<file path="src/rtl/la_iopwrseq.sv">
`default_nettype none
// ============================================================================
// la_iopwrseq : IO-ring supply sequencer, ordered power-up / reverse power-down
// Revision    : 1.0
// ============================================================================
module la_iopwrseq #(
   parameter int N        = 3,
   parameter     SIDE     = "NO",
   parameter int CW       = 8,
   parameter int DELAY    = 4,
   parameter int DEBOUNCE = 2,
   parameter int TIMEOUT  = 16
) (
   input  logic                               clk,
   input  logic                               reset,
   input  logic                               start_i,
   input  logic                               stop_i,
   input  logic [N-1:0]                       pgood_i,
   output logic [N-1:0]                       en_o,
   output logic [2:0]                         state_o,
   output logic                               busy_o,
   output logic                               done_o,
   output logic                               fault_o,
   output logic [((N > 1) ? $clog2(N) : 1)-1:0] fault_idx_o
);

   localparam int IW = (N > 1) ? $clog2(N) : 1;

   typedef enum logic [2:0] {
      S_IDLE   = 3'd0,
      S_RAMP   = 3'd1,
      S_SETTLE = 3'd2,
      S_ON     = 3'd3,
      S_DOWN   = 3'd4,
      S_FAULT  = 3'd5
   } state_t;

   state_t              state_q, state_d;
   logic [IW-1:0]       idx_q, idx_d;
   logic [IW-1:0]       fidx_q, fidx_d;
   logic [CW-1:0]       cnt_q, cnt_d;
   logic [N-1:0]        en_q, en_d;
   logic                busy_q, done_q, fault_q;

   logic [N-1:0]        sync1_q, pgood_s_q;
   logic [N-1:0]        last_q;
   logic [N-1:0][CW-1:0] run_q, run_d;
   logic [N-1:0]        deb_hi, deb_lo;
   logic                bo_hit;
   logic [IW-1:0]       bo_idx;

   // Per-channel run-length of the current synced level, saturating at DEBOUNCE
   always_comb begin
      run_d  = run_q;
      deb_hi = '0;
      deb_lo = '0;
      for (int i = 0; i < N; i++) begin
         if (pgood_s_q[i] != last_q[i]) begin
            run_d[i] = CW'(1);
         end else if (run_q[i] == CW'(DEBOUNCE)) begin
            run_d[i] = run_q[i];
         end else begin
            run_d[i] = run_q[i] + CW'(1);
         end
         deb_hi[i] = pgood_s_q[i] & (run_d[i] == CW'(DEBOUNCE));
         deb_lo[i] = ~pgood_s_q[i] & (run_d[i] == CW'(DEBOUNCE));
      end
   end

   always_comb begin
      bo_hit = 1'b0;
      bo_idx = '0;
      for (int i = N - 1; i >= 0; i--) begin
         if (en_q[i] && deb_lo[i]) begin
            bo_hit = 1'b1;
            bo_idx = IW'(i);
         end
      end
   end

   always_comb begin
      state_d = state_q;
      idx_d   = idx_q;
      fidx_d  = fidx_q;
      cnt_d   = cnt_q + CW'(1);
      en_d    = en_q;
      case (state_q)
         S_IDLE: begin
            cnt_d = '0;
            if (!stop_i && start_i) begin
               state_d  = S_RAMP;
               idx_d    = '0;
               en_d     = '0;
               en_d[0]  = 1'b1;
            end
         end
         S_RAMP: begin
            if (stop_i) begin
               state_d     = S_DOWN;
               en_d[idx_q] = 1'b0;
               cnt_d       = '0;
            end else if (cnt_q == CW'(TIMEOUT - 1)) begin
               state_d = S_FAULT;
               en_d    = '0;
               fidx_d  = idx_q;
               cnt_d   = '0;
            end else if (deb_hi[idx_q]) begin
               cnt_d   = '0;
               state_d = (idx_q == IW'(N - 1)) ? S_ON : S_SETTLE;
            end
         end
         S_SETTLE: begin
            if (stop_i) begin
               state_d     = S_DOWN;
               en_d[idx_q] = 1'b0;
               cnt_d       = '0;
            end else if (cnt_q == CW'(DELAY - 1)) begin
               state_d     = S_RAMP;
               idx_d       = idx_q + IW'(1);
               en_d[idx_d] = 1'b1;
               cnt_d       = '0;
            end
         end
         S_ON: begin
            cnt_d = '0;
            if (stop_i) begin
               state_d     = S_DOWN;
               en_d[idx_q] = 1'b0;
            end else if (bo_hit) begin
               state_d = S_FAULT;
               en_d    = '0;
               fidx_d  = bo_idx;
            end
         end
         S_DOWN: begin
            // After channel 0 is cleared, one more DELAY elapses before IDLE
            if (cnt_q == CW'(DELAY - 1)) begin
               cnt_d = '0;
               if (idx_q == '0) begin
                  state_d = S_IDLE;
               end else begin
                  idx_d       = idx_q - IW'(1);
                  en_d[idx_d] = 1'b0;
               end
            end
         end
         S_FAULT: begin
            cnt_d = '0;
            en_d  = '0;
            if (stop_i) begin
               state_d = S_IDLE;
               idx_d   = '0;
            end
         end
         default: begin
            state_d = S_IDLE;
            idx_d   = '0;
            cnt_d   = '0;
            en_d    = '0;
         end
      endcase
   end

   always_ff @(posedge clk) begin
      if (reset) begin
         sync1_q   <= '0;
         pgood_s_q <= '0;
         last_q    <= '0;
         run_q     <= '0;
         state_q   <= S_IDLE;
         idx_q     <= '0;
         fidx_q    <= '0;
         cnt_q     <= '0;
         en_q      <= '0;
         busy_q    <= 1'b0;
         done_q    <= 1'b0;
         fault_q   <= 1'b0;
      end else begin
         sync1_q   <= pgood_i;
         pgood_s_q <= sync1_q;
         last_q    <= pgood_s_q;
         run_q     <= run_d;
         state_q   <= state_d;
         idx_q     <= idx_d;
         fidx_q    <= fidx_d;
         cnt_q     <= cnt_d;
         en_q      <= en_d;
         busy_q    <= (state_d == S_RAMP) || (state_d == S_SETTLE) || (state_d == S_DOWN);
         done_q    <= (state_d == S_ON);
         fault_q   <= (state_d == S_FAULT);
      end
   end

   assign en_o        = en_q;
   assign state_o     = state_q;
   assign busy_o      = busy_q;
   assign done_o      = done_q;
   assign fault_o     = fault_q;
   assign fault_idx_o = fidx_q;

endmodule
`default_nettype wire
</file>
<file path="config.mk">
export PLATFORM = asap7
export DESIGN_NAME = la_iopwrseq
export DESIGN_NICKNAME = d
export VERILOG_FILES = /design/src/rtl/la_iopwrseq.sv
export SDC_FILE = /design/constraint.sdc
export NUM_CORES = 1
export LEC_CHECK = 0
export ABC_AREA = 1
export BUFFER_PORTS_ARGS = -buffer_cell BUFx2_ASAP7_75t_R
export CORE_MARGIN = 1.5
export CORE_UTILIZATION = 47
export CORNER = WC
export DETAILED_ROUTE_END_ITERATION = 10
export PLACE_DENSITY_LB_ADDON = 0.2
export SYNTH_ARGS = -nofsm -noshare
export SYNTH_HDL_FRONTEND = slang
export SYNTH_SLANG_ARGS = --single-unit
</file>
<file path="constraint.sdc">
# times in ps, capacitances in fF
create_clock -name clk -period 1270 [get_ports clk]
set_clock_uncertainty 5 [all_clocks]
set_input_delay 317.5 -clock clk [delete_from_list [all_inputs] [get_ports clk]]
set_output_delay 317.5 -clock clk [all_outputs]
set_load 2 [all_outputs]
</file>
==> flow_metrics.py, run 1 <==
metrics = {
    "run_status": {
        "status": "completed",
    },
    "logic_synthesis": {
        "yosysTopAreaCell": "DFFHQNx1",
        "synthCells": 452,
        "synth_area_leaders": "DFFHQNx1, NOR2x1, OAI21x1",
        "synth.ff_latch_count": 54,
        "synth_top_area_share_pct": 28.5,
        "ys_warn_count": 1,
        "synth.distinct_cells": 34,
        "syn_nets": 459,
        "syn_area_per_cell_sq_um": 0.122,
        "synth_area_sq_um": 55.2,
        "seq_area_frac_synth_pct": 28.5,
        "async_reset_ff_share_pct": 0,
        "synth_top_flop_cell": "DFFHQNx1",
    },
    "detailed_routing": {
        "routedWlPerCell_microns": 1.60,
        "m4_length_microns": 40,
        "vias": 3388,
        "drtIter0Drc": 71,
        "wl_microns": 859,
        "avgViaCountPerCell": 6.31,
        "wl_m2_microns": 377,
        "first_pass_iters": 4,
        "ant_nets": 0,
        "wl_m3_microns": 424,
        "drc": 0,
    },
    "sta": {
        "post-route-period-util_pct": 52.2,
        "rsz0062_at_grt": "no",
        "setup_viol_count_final": 0,
        "slew_headroom_pct": 44.7,
        "worst_pin_slew_ps": 177,
        "fmax_ghz": 1.51,
        "hold_viol_final": 0,
        "finalCriticalPeriod_ps": 662,
        "fin_setup_tns_ps": 0,
        "timing.final.max_slew_violations": 0,
    },
    "power_and_ir_drop": {
        "combPwrFrac_pct": 22.3,
        "leakagePower_nw": 716,
        "vdd_drop_max_v": 0.000747,
        "seqPwrFrac_pct": 47.7,
        "intPower_mw": 0.0650,
        "power_density_nw_per_um2": 1600,
        "p_sw_share_pct": 29.3,
        "clockPowerShare_pct": 30.1,
        "p_switching_mw": 0.0273,
    },
    "clocking": {
        "postCtsSetupRepairBufs": 0,
        "h-tree-depth": 2,
        "cts_tree": "built",
        "cts_num_sinks": 54,
        "postCtsResizedCells": 0,
        "clock_path_buffers": 2,
        "cts_root_buffer": "BUFx4",
        "cts_buffers": 5,
        "ctsHoldBuffers": 0,
        "clock_latency_ps": 87,
        "path_clk_slew_ps": 42,
    },
    "grt": {
        "grt_max_degree": 20,
        "grt_pass1_wl_microns": 1480,
        "grt_pass1_vias": 3294,
        "grt.overflow.total": 0,
        "grtUsageTotal_pct": 5.67,
    },
    "placed_design": {
        "placedInstanceArea_sq_um": 56.9,
        "portBuffers": 17,
        "gp_congestion": 0.505,
        "dp_hpwl_microns": 695,
    },
    "cells_and_area": {
        "multi_input_area_sq_um": 34.6,
        "antenna_cells": 0,
        "design_area_sq_um": 58.1,
        "seqCellArea_sq_um": 15.7,
        "fillCellCount": 638,
        "fin_util_pct": 51.1,
        "synthToLayoutAreaGrowth_pct": 5.28,
        "drive_gt1_share_pct": 25.7,
        "nNetsFinal": 465,
    },
    "worst_setup_path": {
        "crit_fanout": 9,
        "end_kind": "flop",
        "worstPathArrival_ps": 720,
        "critPathKind": "in2reg",
        "reg2reg_depth": 10,
        "critical_path_required_ps": 1327,
        "startpoint_type": "primary input",
    },
    "worst_hold_path": {
        "hold_depth": 1,
        "min_path_type": "reg2reg",
    },
    "die": {
        "fp.coreArea_sq_um": 114,
        "start_util_pct": 48.6,
        "fp-row-count": 39,
        "die_x_microns": 13.8,
        "dieArea_sq_um": 191,
        "die_height_microns": 13.8,
        "io_pins": 18,
    },
    "run": {
        "maxCapViolCount": 0,
    },
}
layout by cell type (no fill, tap or decap), types with 2 or more instances in the layout:
cell / count
NOR3x2: 2
BUFx2: 18
OAI21x1: 33
AND2x4: 2
OA211x2: 3
NAND2x1: 35
AND3x1: 21
AND3x2: 2
NAND2x2: 9
INVx1: 61
OA21x2: 4
AO32x1: 2
INVx2: 4
NOR3x1: 12
OR3x1: 5
AO21x1: 14
AOI21x1: 25
NOR2x2: 11
AND2x2: 34
BUFx4: 5
AND4x1: 5
XOR2x2: 7
NOR2x1: 57
OR4x1: 2
NAND3x1: 13
XNOR2x2: 10
DFFHQNx1: 54
power groups by stage:
stage	clock network, mW	logic [mW]	registers [mW]
2_1_floorplan	0	0.0216	0.0444
3_3_place_gp	0	0.0207	0.0461
3_5_place_dp	0	0.0208	0.0461
4_1_cts	0.0284	0.0208	0.0444
5_1_grt	0.0297	0.0219	0.0445
6_report	0.0280	0.0207	0.0443
per-stage QoR:
stage / hold WS [ps] / total power [mW] / setup WS [ps] / cells
after global routing: 70.3 / 0.0961 / 596 / 537
after CTS: 67.9 / 0.0936 / 611 / 537
final: 67.2 / 0.0930 / 608 / 537
after global placement: 68.1 / 0.0668 / 530 / 529
after detailed placement: 67.7 / 0.0669 / 520 / 529
after floorplan: 66.7 / 0.0660 / 570 / 452
routing by layer:
layer,up-vias,GRT usage (%),share of wire (%)
M4,20,1.29,4.7
M7,-,0,0
M5,0,1.22,1.9
M1,1443,-,-
M3,103,11.7,49
M2,1822,13.2,44
M6,0,0,0
path summary, 6_finish.rpt:
| kind | endpoint | from | slack, ps |
|---|---|---|---|
| setup / recovery | cnt_q[7]$_SDFF_PP0_ | stop_i | 608 |
| hold / removal | pgood_s_q[2]$_SDFF_PP0_ | sync1_q[2]$_SDFF_PP0_ | 67 |
| setup reg to reg | cnt_q[7]$_SDFF_PP0_ | run_q[16]$_SDFF_PP0_ | 646 |
| hold reg to reg | pgood_s_q[2]$_SDFF_PP0_ | sync1_q[2]$_SDFF_PP0_ | 67 |
cells by family (layout without fill, tap and decap cells):
| family | after synthesis | in the layout | share of synthesized area, % |
|---|---|---|---|
| DFF | 54 | 54 | 28.5 |
| xor gates and xnor gates | 17 | 17 | 4.94 |
| AOI/OAI and AO/OA | 83 | 83 | 16.8 |
| buffers and inverters | 85 | 92 | 8.90 |
| adders and majority gates | 1 | 1 | 0.238 |
| and+or+nand+nor | 212 | 212 | 40.6 |
registers in the layout, summed over array words and instances, names as in the netlist:
signal and count:
busy_o 1, cnt_q 8, done_o 1, en_o 3, fault_idx_o 2, fault_o 1
idx_q 2, last_q 3, pgood_s_q 3, run_q 24, state_o 3, sync1_q 3
cell type report:
class	instances	share of cell area, %
repair buffers	18	2.26
well taps	78	3.91
clock buffers	8	2.18
flip-flops and latches	54	27.1
inverters	66	5.12
multi-input cells	313	59.4
Yosys cell counts (2+ instances only):
library cell and instances:
XNOR2x2 10, INVx1 61, AND3x2 2, AO21x1 14
OR3x1 5, OR4x1 2, NOR2x2 11, DFFHQNx1 54
BUFx6f 7, OA211x2 3, AND2x2 34, NOR3x1 12
AND4x1 5, NOR2x1 57, XOR2x2 7, NAND2x2 9
AOI21x1 25, AND3x1 21, NAND3x1 13, BUFx2 11
NAND2x1 35, OA21x2 4, OAI21x1 33, AO32x1 2
AND2x4 2, NOR3x2 2, INVx2 4
worst max-delay path, stage by stage:
cell and delay (ps):
BUFx2 38, INVx1 53, AND3x1 63, INVx1 30, NOR2x1 26, INVx1 23, OR4x1 61, AND3x1 76
NOR3x1 30
Note: power is estimated with default switching activity, not from simulation.
==> run 2: changes to the inputs <==
==> constraint.sdc (replaced) <==
# times in ps, capacitances in fF
create_clock -name clk -period 555 [get_ports clk]
set_clock_uncertainty 5 [all_clocks]
set_input_delay 138.75 -clock clk [delete_from_list [all_inputs] [get_ports clk]]
set_output_delay 138.75 -clock clk [all_outputs]
set_load 2 [all_outputs]
==> run 2 against run 1 <==
Compared with the run above:
- non-clock buffer count grew 49
- wire length grew 5.8%
- core utilization grew 3.2 points
- worst setup slack lost 610 ps
- critical path type is now reg2reg
- die area is the same
- largest cell class unchanged
- the flow now finishes with violations (negative setup slack)
- largest power group unchanged
- highest routed layer unchanged
- final area grew 6.3%
- worst hold slack lost 0.50 ps
- clock-buffer cell count shrank 2
- global-route usage grew 0.24 points
- combinational power grew to 2.7 times the previous value
==> flow_metrics.py, run 2 (synthesis gave the netlist of run 1 again) <==
metrics = {
    "run_status": {
        "status": "finished with violations",
        "violations": "negative setup slack",
    },
    "detailed_routing": {
        "first_pass_iters": 2,
        "wl_m2_microns": 401,
        "avgViaCountPerCell": 6.16,
        "wl_m3_microns": 446,
        "routedWlPerCell_microns": 1.55,
        "m4_length_microns": 40,
        "drtIter0Drc": 51,
        "ant_nets": 0,
        "drc": 0,
        "top_layer": "M5",
        "vias": 3610,
        "wl_microns": 909,
    },
    "worst_setup_path": {
        "cpPeakStageDelay_ps": 123,
        "crit_fanout": 5,
        "cpMostUsedCell": "NOR2x1",
        "critPathKind": "reg2reg",
        "startpoint_type": "flop",
        "worstPathArrival_ps": 625,
        "path_cells": "BUFx3 -> XNOR2x2 -> NOR2x2 -> INVx2 -> NOR2x1 -> NAND2x1 -> NOR2x1 -> NAND3x1 -> OAI21x1 -> NAND2x1 -> NOR3x1 -> NOR2x1 -> INVx2 -> MAJx2 -> NOR2x2",
        "end_kind": "flop",
        "slowest_stage": "DFFHQNx2",
        "critical_path_required_ps": 618,
    },
    "cells_and_area": {
        "design_area_sq_um": 61.8,
        "drive_gt1_share_pct": 33.7,
        "synthToLayoutAreaGrowth_pct": 11.9,
        "finalNonFillerCells": 586,
        "layout_commonest_cell": "INVx1",
        "largest_reg_flops": 24,
        "regMostFlops": "run_q",
        "antenna_cells": 0,
        "mostFrequentLayoutCells": "INVx1, NOR2x1, BUFx2",
        "nNetsFinal": 514,
        "reg_top3": "run_q: 24 flops, cnt_q: 8 flops",
    },
    "clocking": {
        "h-tree-depth": 2,
        "path_clk_slew_ps": 45,
        "clock_latency_ps": 88,
        "cts_root_buffer": "BUFx4",
        "cts_tree": "built",
        "cts_num_sinks": 54,
        "cts_buffers": 5,
        "clock_path_buffers": 2,
    },
    "sta": {
        "fin_setup_tns_ps": -6.35,
        "timing.final.max_slew_violations": 0,
        "finalCriticalPeriod_ps": 561,
        "rsz0062_at_grt": "yes",
        "slew_headroom_pct": 47.5,
        "worst_pin_slew_ps": 168,
        "fmax_ghz": 1.78,
        "setup_viol_count_final": 1,
        "post-route-period-util_pct": 101,
        "setup_slack_ps": -6.35,
        "hold_viol_final": 0,
    },
    "placed_design": {
        "portBuffers": 17,
        "dp_hpwl_microns": 713,
        "post-place-ws_ps": -6.61,
        "dp_cells": 559,
        "placedInstanceArea_sq_um": 59.1,
        "gp_congestion": 0.535,
    },
    "die": {
        "start_util_pct": 48.6,
        "dieArea_sq_um": 191,
        "die_height_microns": 13.8,
        "io_pins": 18,
        "die_x_microns": 13.8,
        "fp.coreArea_sq_um": 114,
        "fp-row-count": 39,
    },
    "grt": {
        "grt.overflow.total": 0,
        "grtUsageTotal_pct": 5.91,
        "grt_max_degree": 21,
        "grt_pass1_vias": 3365,
        "grt_pass1_wl_microns": 1500,
    },
    "power_and_ir_drop": {
        "leakagePower_nw": 788,
        "power_density_nw_per_um2": 3340,
        "vdd_drop_max_v": 0.00191,
    },
    "worst_hold_path": {
        "min_path_type": "reg2reg",
    },
    "run": {
        "maxCapViolCount": 0,
    },
}
-- run 2: cell count changes in the layout (fill, tap and decap cells not counted), sizes merged --
cell  before  now
BUF       26   73
INV       66   68
-- run 2: per-layer routing --
metal / vias to the layer above / global-route usage (%)
M3: 97 / 11.6
M1: 1541 / -
M4: 21 / 1.76
M6: 0 / 0
M5: 0 / 1.68
M7: - / 0
M2: 1951 / 13.7
-- run 2: worst paths after layout --
| path | end | from | depth (start not counted) | slack [ps] |
|---|---|---|---|---|
| max | busy_o$_SDFF_PP0_ | run_q[17]$_SDFF_PP0_ | 15 | -6 |
| min | pgood_s_q[2]$_SDFF_PP0_ | sync1_q[2]$_SDFF_PP0_ | 1 | 67 |
| max reg2reg | busy_o$_SDFF_PP0_ | run_q[17]$_SDFF_PP0_ | 15 | -6 |
| min reg2reg | pgood_s_q[2]$_SDFF_PP0_ | sync1_q[2]$_SDFF_PP0_ | 1 | 67 |
-- run 2: cell type report --
| cell class | instances | area [sq um] |
|---|---|---|
| clock buffer | 6 | 0.714 |
| clock inverter | 2 | 0.190 |
| fill | 637 | 51.9 |
| inverter | 66 | 3.00 |
| multi-input combinational | 313 | 34.6 |
| sequential | 54 | 15.8 |
| tap | 78 | 2.27 |
| timing repair buffer | 67 | 5.22 |
-- run 2: stage by stage --
| stage | hold slack (ps) | util, % | power, mW |
|---|---|---|---|
| floorplan | 66.7 | - | 0.150 |
| global placement | 67.6 | 52.0 | 0.156 |
| detailed placement | 67.8 | 52.0 | 0.156 |
| CTS | 67.5 | 53.2 | 0.205 |
| global route | 65.0 | 54.3 | 0.213 |
| finish | 66.7 | 54.3 | 0.206 |
-- run 2: worst max-delay path: cells and delay by family (launching register included) --
kind | cells | cell delay, ps
and+or+nand+nor | 9 | 217
DFF | 1 | 123
xor gates and xnor gates | 1 | 47
adders and majority gates | 1 | 49
AOI/OAI and AO/OA | 1 | 22
buffers and inverters | 3 | 77
-- run 2: power by group --
group	internal (mW)	switching, mW
logic	0.0242	0.0321
clock network	0.0205	0.0302
registers	0.0948	0.00385
-- run 2: repair_timing --
| action | CTS | global route |
|---|---|---|
| setup buffers | 4 | 15 |
| pin swaps | 1 | 24 |
| setup endpoints to repair | 13 | 14 |
| hold buffers | 0 | 0 |
| gates resized for setup | 2 | 6 |
| endpoints found under the hold margin | 0 | 0 |
==> run 3: changes to the inputs <==
--- a/config.mk
+++ b/config.mk
@@ -11,7 +11,8 @@
 export CORE_UTILIZATION = 47
 export CORNER = WC
 export DETAILED_ROUTE_END_ITERATION = 10
-export PLACE_DENSITY_LB_ADDON = 0.2
+export HOLD_SLACK_MARGIN = 8.0
+export PLACE_DENSITY = 0.65
 export SYNTH_ARGS = -nofsm -noshare
 export SYNTH_HDL_FRONTEND = slang
 export SYNTH_SLANG_ARGS = --single-unit
==> run 3 against run 2 <==
Compared with the run above:
- the run now ends clean
- first-iteration DRC count shrank 31%
- register-to-register slack improved by 14 ps
- sequential power hardly changed
- power shrank 1.0%
- combinational power is essentially flat
- worst hold slack gained 0.83 ps
- final area is essentially flat
- fmax up 2.6%
- largest cell class unchanged
==> flow_metrics.py, run 3 (synthesis gave the netlist of run 1 again) <==
metrics = {
    "clocking": {
        "clock_path_buffers": 2,
        "path_clk_slew_ps": 46,
        "ctsHoldBuffers": 0,
        "cts_buffers": 5,
        "h-tree-depth": 2,
        "cts_root_buffer": "BUFx4",
        "cts_tree": "built",
        "cts_num_sinks": 54,
        "clock_latency_ps": 87,
    },
    "cells_and_area": {
        "largest_reg_flops": 24,
        "layout_commonest_cell": "INVx1",
        "mostFrequentLayoutCells": "INVx1, NOR2x1, BUFx2",
        "synthToLayoutAreaGrowth_pct": 11.8,
        "fin_util_pct": 54.3,
        "reg_top3": "run_q: 24 flops, cnt_q: 8 flops",
        "antenna_cells": 0,
        "nNetsFinal": 515,
        "regMostFlops": "run_q",
        "drive_gt1_share_pct": 33.8,
        "design_area_sq_um": 61.7,
    },
    "placed_design": {
        "post-place-ws_ps": -3.07,
        "placedInstanceArea_sq_um": 59.1,
        "gp_congestion": 0.538,
        "portBuffers": 17,
        "dp_hpwl_microns": 731,
    },
    "worst_setup_path": {
        "critical_path_required_ps": 616,
        "startpoint_type": "flop",
        "slowest_stage": "DFFHQNx1",
        "cp_num_buf_inv": 3,
        "end_kind": "flop",
        "cpPeakStageDelay_ps": 110,
        "crit_fanout": 8,
        "worstPathArrival_ps": 608,
        "path_cells": "BUFx3 -> XNOR2x2 -> NOR2x2 -> BUFx3 -> OAI21x1 -> NOR2x1 -> NAND3x1 -> NOR2x1 -> AND3x2 -> OR4x1 -> AND3x1 -> BUFx6f -> NOR3x1",
        "critPathKind": "reg2reg",
        "path_delay_family": "simple AND/OR/NAND/NOR gates",
    },
    "worst_hold_path": {
        "min_path_type": "reg2reg",
    },
    "power_and_ir_drop": {
        "leakagePower_nw": 791,
        "power_density_nw_per_um2": 3310,
        "vdd_drop_max_v": 0.00141,
    },
    "detailed_routing": {
        "drtIter0Drc": 35,
        "vias": 3632,
        "first_pass_iters": 3,
        "ant_nets": 0,
        "wl_m2_microns": 389,
        "routedWlPerCell_microns": 1.57,
        "m4_length_microns": 43,
        "top_layer": "M5",
        "wl_m3_microns": 475,
        "avgViaCountPerCell": 6.19,
        "wl_microns": 924,
        "drc": 0,
    },
    "sta": {
        "slew_headroom_pct": 47.2,
        "rsz0062_at_grt": "yes",
        "hold-worst-slack_ps": 67.5,
        "setup_slack_ps": 7.79,
        "post-route-period-util_pct": 98.6,
        "worst_pin_slew_ps": 169,
        "fmax_ghz": 1.83,
        "finalCriticalPeriod_ps": 547,
        "timing.final.max_slew_violations": 0,
        "hold_viol_final": 0,
        "setup_viol_count_final": 0,
        "fin_setup_tns_ps": 0,
    },
    "die": {
        "die_x_microns": 13.8,
        "dieArea_sq_um": 191,
        "fp.coreArea_sq_um": 114,
        "fp-row-count": 39,
        "die_height_microns": 13.8,
        "io_pins": 18,
        "start_util_pct": 48.6,
    },
    "run_status": {
        "status": "completed",
    },
    "grt": {
        "grtUsageTotal_pct": 5.92,
        "grt_pass1_vias": 3444,
        "grt.overflow.total": 0,
        "grt_pass1_wl_microns": 1530,
        "grt_max_degree": 21,
    },
    "run": {
        "maxCapViolCount": 0,
    },
}
==> run 3: layout make-up <==
| cell class | count | area [sq um] |
|---|---|---|
| fill | 628 | 52.0 |
| multi-input combinational | 313 | 34.6 |
| sequential | 54 | 15.8 |
| timing repair buffer | 68 | 5.26 |
| inverter | 66 | 3.02 |
| tap | 78 | 2.27 |
| clock buffer | 7 | 0.744 |
| clock inverter | 1 | 0.102 |
==> run 3: through the flow <==
| stage | total power, mW | instances |
|---|---|---|
| 2_1_floorplan | 0.150 | 452 |
| 3_3_place_gp | 0.155 | 558 |
| 3_5_place_dp | 0.156 | 558 |
| 4_1_cts | 0.202 | 569 |
| 5_1_grt | 0.211 | 587 |
| 6_report | 0.204 | 587 |
==> run 3: report_power, final <==
part	internal, mW	total (mW)	switching [mW]
logic	0.0242	0.0566	0.0318
clock network	0.0189	0.0484	0.0295
registers	0.0948	0.0991	0.00421
==> run 3: worst paths after layout <==
check                                      startpoint                 endpoint  slack (ps)  cells past startpoint
worst min-delay path            sync1_q[2]$_SDFF_PP0_  pgood_s_q[2]$_SDFF_PP0_          68                      1
worst min register to register  sync1_q[2]$_SDFF_PP0_  pgood_s_q[2]$_SDFF_PP0_          68                      1
worst max register to register   run_q[16]$_SDFF_PP0_      cnt_q[2]$_SDFF_PP0_           8                     13
worst max-delay path             run_q[16]$_SDFF_PP0_      cnt_q[2]$_SDFF_PP0_           8                     13
==> run 3: what timing repair did <==
action,CTS,global route
gates resized for setup,2,10
hold endpoints to repair,0,0
endpoints found under the setup margin,13,14
pin swaps,1,27
setup buffers,3,18
==> run 3: per-layer routing <==
layer	GRT usage [%]	vias to the layer above
M1	-	1543
M2	13.4	1965
M3	12.4	103
M4	1.47	21
M5	1.36	0
M6	0	0
M7	0	-
